===== config.mk =====
export PLATFORM = asap7
export DESIGN_NAME = gate_bank_bist
export DESIGN_NICKNAME = d
export VERILOG_FILES = /design/src/rtl/gate_bank_bist.sv
export SDC_FILE = /design/constraint.sdc
export NUM_CORES = 1
export LEC_CHECK = 0
export CORE_AREA = 1 1 7.1 7.3
export CORNER = TC
export CTS_CLUSTER_DIAMETER = 20
export DETAILED_ROUTE_END_ITERATION = 8
export DIE_AREA = 0 0 8.1 8.3
export DONT_BUFFER_PORTS = 1
export PLACE_DENSITY = 0.65
export SLEW_MARGIN = 20
export SYNTH_ARGS = -nofsm -noshare
export SYNTH_HDL_FRONTEND = slang
export SYNTH_SLANG_ARGS = --single-unit
export TNS_END_PERCENT = 5

===== constraint.sdc =====
# times in ps, capacitances in fF
create_clock -name i_clk -period 322 [get_ports i_clk]
set_input_delay 64.4 -clock i_clk [delete_from_list [all_inputs] [get_ports i_clk]]
set_output_delay 64.4 -clock i_clk [all_outputs]
set_load 2 [all_outputs]

===== src/rtl/gate_bank_bist.sv =====
// Bank of CHANNELS registered two-input gates (AND/NAND/OR/XOR) with an exhaustive
// truth-table self-test sequencer. Optional stuck-at-0 fault injection: GATE_BANK_FAULT_INJ_EN.
module gate_bank_bist #(
   parameter int CHANNELS  = 4,
   parameter int FAIL_CH_W = (CHANNELS > 1) ? $clog2(CHANNELS) : 1
) (
   input  logic                  i_clk,
   input  logic                  i_rst,
   input  logic [CHANNELS-1:0]   i_a,
   input  logic [CHANNELS-1:0]   i_b,
   input  logic [1:0]            i_mode,
   output logic [CHANNELS-1:0]   o_y,
   input  logic                  i_bist_start,
   output logic                  o_bist_busy,
   output logic                  o_bist_done,
   output logic                  o_bist_pass,
   output logic [FAIL_CH_W-1:0]  o_bist_fail_ch,
   output logic [1:0]            o_bist_fail_vec
`ifdef GATE_BANK_FAULT_INJ_EN
   ,
   input  logic                  i_fault_en,
   input  logic [FAIL_CH_W-1:0]  i_fault_ch
`endif
);

   typedef enum logic [1:0] {
      ST_IDLE  = 2'd0,
      ST_APPLY = 2'd1,
      ST_CHECK = 2'd2,
      ST_DONE  = 2'd3
   } state_t;

   localparam logic [FAIL_CH_W-1:0] LAST_CH = FAIL_CH_W'(CHANNELS - 1);

   state_t                r_state, w_state_next;
   logic [1:0]            r_test_mode, w_test_mode_next;
   logic [FAIL_CH_W-1:0]  r_ch, w_ch_next;
   logic [1:0]            r_vec, w_vec_next;
   logic                  r_pass, w_pass_next;
   logic [FAIL_CH_W-1:0]  r_fail_ch, w_fail_ch_next;
   logic [1:0]            r_fail_vec, w_fail_vec_next;
   logic [CHANNELS-1:0]   r_y, w_y_next;

   logic [CHANNELS-1:0]   w_a_sel, w_b_sel, w_gate, w_fault_mask;
   logic [1:0]            w_mode_sel;
   logic                  w_vec_a, w_vec_b;
   logic                  w_expect, w_observed;

   function automatic logic gate_f(input logic [1:0] mode, input logic a, input logic b);
      case (mode)
         2'd0:    return a & b;
         2'd1:    return ~(a & b);
         2'd2:    return a | b;
         default: return a ^ b;
      endcase
   endfunction

   // Vector order (1,1),(0,1),(1,0),(0,0) is simply the inverted vector index bits.
   assign w_vec_a    = ~r_vec[0];
   assign w_vec_b    = ~r_vec[1];
   assign w_mode_sel = (r_state == ST_IDLE) ? i_mode : r_test_mode;

   genvar gi;
   generate
      for (gi = 0; gi < CHANNELS; gi++) begin : g_chan
         assign w_a_sel[gi] = (r_state == ST_APPLY) ? w_vec_a : i_a[gi];
         assign w_b_sel[gi] = (r_state == ST_APPLY) ? w_vec_b : i_b[gi];
         assign w_gate[gi]  = gate_f(w_mode_sel, w_a_sel[gi], w_b_sel[gi]);
      end
   endgenerate

`ifdef GATE_BANK_FAULT_INJ_EN
   generate
      for (gi = 0; gi < CHANNELS; gi++) begin : g_fault
         assign w_fault_mask[gi] = i_fault_en && (i_fault_ch == FAIL_CH_W'(gi));
      end
   endgenerate
`else
   assign w_fault_mask = '0;
`endif

   assign w_expect   = gate_f(r_test_mode, w_vec_a, w_vec_b);
   assign w_observed = r_y[r_ch];

   always_comb begin
      w_state_next     = r_state;
      w_test_mode_next = r_test_mode;
      w_ch_next        = r_ch;
      w_vec_next       = r_vec;
      w_pass_next      = r_pass;
      w_fail_ch_next   = r_fail_ch;
      w_fail_vec_next  = r_fail_vec;
      w_y_next         = r_y;

      case (r_state)
         ST_IDLE: begin
            w_y_next = w_gate;
            if (i_bist_start) begin
               w_test_mode_next = i_mode;
               w_ch_next        = '0;
               w_vec_next       = 2'd0;
               w_pass_next      = 1'b0;
               w_fail_ch_next   = '0;
               w_fail_vec_next  = 2'd0;
               w_state_next     = ST_APPLY;
            end
         end
         ST_APPLY: begin
            w_y_next     = w_gate;
            w_state_next = ST_CHECK;
         end
         ST_CHECK: begin
            // Y holds the applied vector here; only the selected channel is judged.
            if (w_observed != w_expect) begin
               w_fail_ch_next  = r_ch;
               w_fail_vec_next = r_vec;
               w_pass_next     = 1'b0;
               w_state_next    = ST_DONE;
            end else if (r_vec != 2'd3) begin
               w_vec_next   = r_vec + 2'd1;
               w_state_next = ST_APPLY;
            end else if (r_ch != LAST_CH) begin
               w_ch_next    = r_ch + 1'b1;
               w_vec_next   = 2'd0;
               w_state_next = ST_APPLY;
            end else begin
               w_pass_next  = 1'b1;
               w_state_next = ST_DONE;
            end
         end
         default: begin
            w_state_next = ST_IDLE;
         end
      endcase
   end

   always_ff @(posedge i_clk) begin
      if (i_rst) begin
         r_state     <= ST_IDLE;
         r_test_mode <= 2'd0;
         r_ch        <= '0;
         r_vec       <= 2'd0;
         r_pass      <= 1'b0;
         r_fail_ch   <= '0;
         r_fail_vec  <= 2'd0;
         r_y         <= '0;
      end else begin
         r_state     <= w_state_next;
         r_test_mode <= w_test_mode_next;
         r_ch        <= w_ch_next;
         r_vec       <= w_vec_next;
         r_pass      <= w_pass_next;
         r_fail_ch   <= w_fail_ch_next;
         r_fail_vec  <= w_fail_vec_next;
         r_y         <= w_y_next & ~w_fault_mask;
      end
   end

   assign o_y             = r_y;
   assign o_bist_busy     = (r_state == ST_APPLY) || (r_state == ST_CHECK);
   assign o_bist_done     = (r_state == ST_DONE);
   assign o_bist_pass     = r_pass;
   assign o_bist_fail_ch  = r_fail_ch;
   assign o_bist_fail_vec = r_fail_vec;

endmodule


==> results_dict.tcl <==
set metrics [dict create \
    min_path_cells 1 \
    netlist_area_um2 17.48 \
    die_w_um 8.100 \
    path_cells "OR2x2 > AO21x1 > OA211x2 > XOR2x2 > OR3x1 > AND5x1" \
    synthCells 149 \
    holdPathEnd "o_y[0]" \
    synth.net_count 162 \
    clockBufferDepth 2 \
    syn_area_per_cell_um2 0.1173 \
    status "completed" \
    p_leak_nw 15.27 \
    root_buffer "BUFx2" \
    grt_max_degree 14 \
    ant_nets 0 \
    yosys_warnings 1 \
    ys_top_cells_by_area "DFFHQNx1 28%, OA211x2 8.7%, NAND2x1 7.0%" \
    min_from "i_rst" \
    setup_tns_ps 0 \
    hold_viol 0 \
    nets 161 \
    arrival_ps 320 \
    ios 24 \
    antenna_cells 0 \
    pwr-share-comb_pct 33.3 \
    synth.yosys.seq_area_share_pct 28.36 \
    finalClockSkew_ps 3.208 \
    area_delta_synth_final_pct 6.508 \
    fin_crit_sh_pct 89.66 \
    power.switching_mw 0.05359 \
    coreArea_um2 37.56 \
    reg2reg_from "r_test_mode[1]" \
    grt_pass1_wl_um 519 \
    nFillCells 212 \
    drive_gt1_share_pct 32.65 \
    post-synth-top-area-fraction_pct 28.36 \
    postSynthRegisterBits 17 \
    design_area_um2 18.62 \
    placementRows 23 \
    cap_violations 0 \
    cts_sinks 17 \
    path_class "flip-flop to flip-flop" \
    cts_tree "built" \
    r2r-end "r_vec[0]" \
    drc 0 \
    routedWlPerCell_um 1.648 \
    cts_buffers 3 \
    postCtsHoldBufs 0 \
    grt_overflow 0 \
    wl_m2_um 115 \
    dr_total_vias 1285 \
    p_clk_share_pct 20.7 \
    rrSetupSlack_ps 33 \
    hold_slack_ps 7.193 \
    grtUsageTotal_pct 5.933 \
    synth_top_area_cell "DFFHQNx1" \
    io_buffers 0 \
    p_seq_share_pct 46.0 \
    crit_slowest_cell "DFFHQNx1" \
    wl_um 318 \
    fmax_mhz 3464 \
    endpoint_kind "flip-flop" \
    gp_congestion 0.4853 \
    path_clk_slew_ps 30 \
    ys_types 30 \
    drt_iter0_drc 33 \
    slew_violations 0 \
    dr.pass1.iters 2 \
    start_kind "flip-flop" \
    fin_crit_ps 288.7 \
    cts_max_level 1 \
    yosys-top-cells-count "17 x DFFHQNx1, 17 x INVx1, 14 x NAND2x1, 13 x OA211x2, 11 x NOR2x1" \
    cp_slowest_stage_delay_ps 74 \
    wl_m3_um 147 \
    slew-limit-headroom_pct 74.51 \
    min_path_type "input pin to flip-flop" \
    rsz0062_at_grt "no" \
    start_util_pct 46.54 \
    dp_hpwl_um 259.1 \
    route.m4.wl_um 36 \
    ys.flop_type "DFFHQNx1" \
    finalSetupViolCount 0 \
    synthArstFlopShare_pct 0 \
    cts_resized 0 \
    cp_max_fo 8 \
    p_int_mw 0.1040 \
    ir_worst_vdd_mv 2.346 \
    fin_util_pct 49.57 \
    worst-r2r-cell-count 6 \
    power_density_nw_per_um2 8466 \
    required_ps 354 \
    switching_share_pct 34.00 \
    p_total_mw 0.1576 \
    dieArea_um2 67.23 \
    die_h_um 8.300 \
    grt_pass1_vias 1201 \
    startpoint "r_test_mode[1]" \
    worst_pin_slew_ps 81.56 \
    postPlaceCellArea_um2 18.33 \
    vias_per_cell 6.658 \
    cts_setup_buffers 0 \
    clock_latency_ps 44 \
]
-- power by group through the flow --
stage                     clock network [mW]  registers, mW  logic, mW
after floorplan                            0         0.0738     0.0508
after global placement                     0         0.0752     0.0521
after detailed placement                   0         0.0754     0.0525
after CTS                             0.0330         0.0727     0.0525
after global routing                  0.0343         0.0731     0.0550
final                                 0.0326         0.0726     0.0524
-- kinds of logic (layout without fill, tap and decap cells) --
logic type	count (synthesis)	in the layout	share of synthesized area [%]
AOI/OAI and AO/OA	46	46	29.94
xor gates and xnor gates	2	2	1.918
buffers and inverters	27	25	8.924
and+or+nand+nor	57	57	30.86
DFF	17	17	28.36
-- area by class of cell --
type,instances,area (µm²),area share [%]
Clock buffer,4,0.2916,1.566
Inverter,18,0.8019,4.307
Multi-Input combinational cell,105,10.96,58.89
Sequential cell,17,4.957,26.62
Tap cell,46,1.341,7.204
Timing Repair Buffer,3,0.2624,1.410
-- worst max-delay path by stage --
stage | end | slack [ps] | depth (start not counted)
after detailed placement | r_vec[0] | 36 | 6
after CTS | r_vec[0] | 34 | 6
after global placement | r_vec[0] | 37 | 6
final | r_vec[0] | 33 | 6
after global routing | r_vec[0] | 29 | 6
after floorplan | r_vec[0] | 45 | 7
-- flip-flops by register name, indices dropped and copies added (netlist names) --
signal / count
r_ch: 2
r_test_mode: 2
o_bist_pass: 1
r_state: 2
o_bist_fail_ch: 2
o_bist_fail_vec: 2
r_vec: 2
o_y: 4
-- cells in the final DEF, fill, tap and decap left out, types with 4 or more instances in the layout --
cell,Yosys,layout
OA211x2,13,13
OR2x2,7,7
OA21x2,8,8
DFFHQNx1,17,17
AO21x1,8,8
NAND2x1,14,14
NOR2x1,11,11
AND3x1,6,6
OAI21x1,4,4
INVx1,17,17
AOI21x1,5,5
BUFx2,6,4
AO221x1,6,6
-- per-layer routing --
layer,up-vias,part of all wire (%),GRT usage [%]
M2,657,36,13.22
M5,0,5.7,2.168
M3,94,46,11.56
M7,-,0,0
M6,0,0,0
M1,515,-,-
M4,19,11,2.012
-- critical path, delay by kind of cell (launching register included) --
family           cells  cell delay (ps)
XOR/XNOR             1               46
AND/OR/NAND/NOR      3               94
flip-flops           1               74
AO/OA/AOI/OAI        2               61
-- metrics by stage --
step / std cells / setup WS, ps
floorplan: 149 / 44.96
global placement: 189 / 37.23
detailed placement: 189 / 36.48
CTS: 193 / 34.07
global route: 193 / 28.96
finish: 193 / 33.29
(Power assumes the default switching activity.)
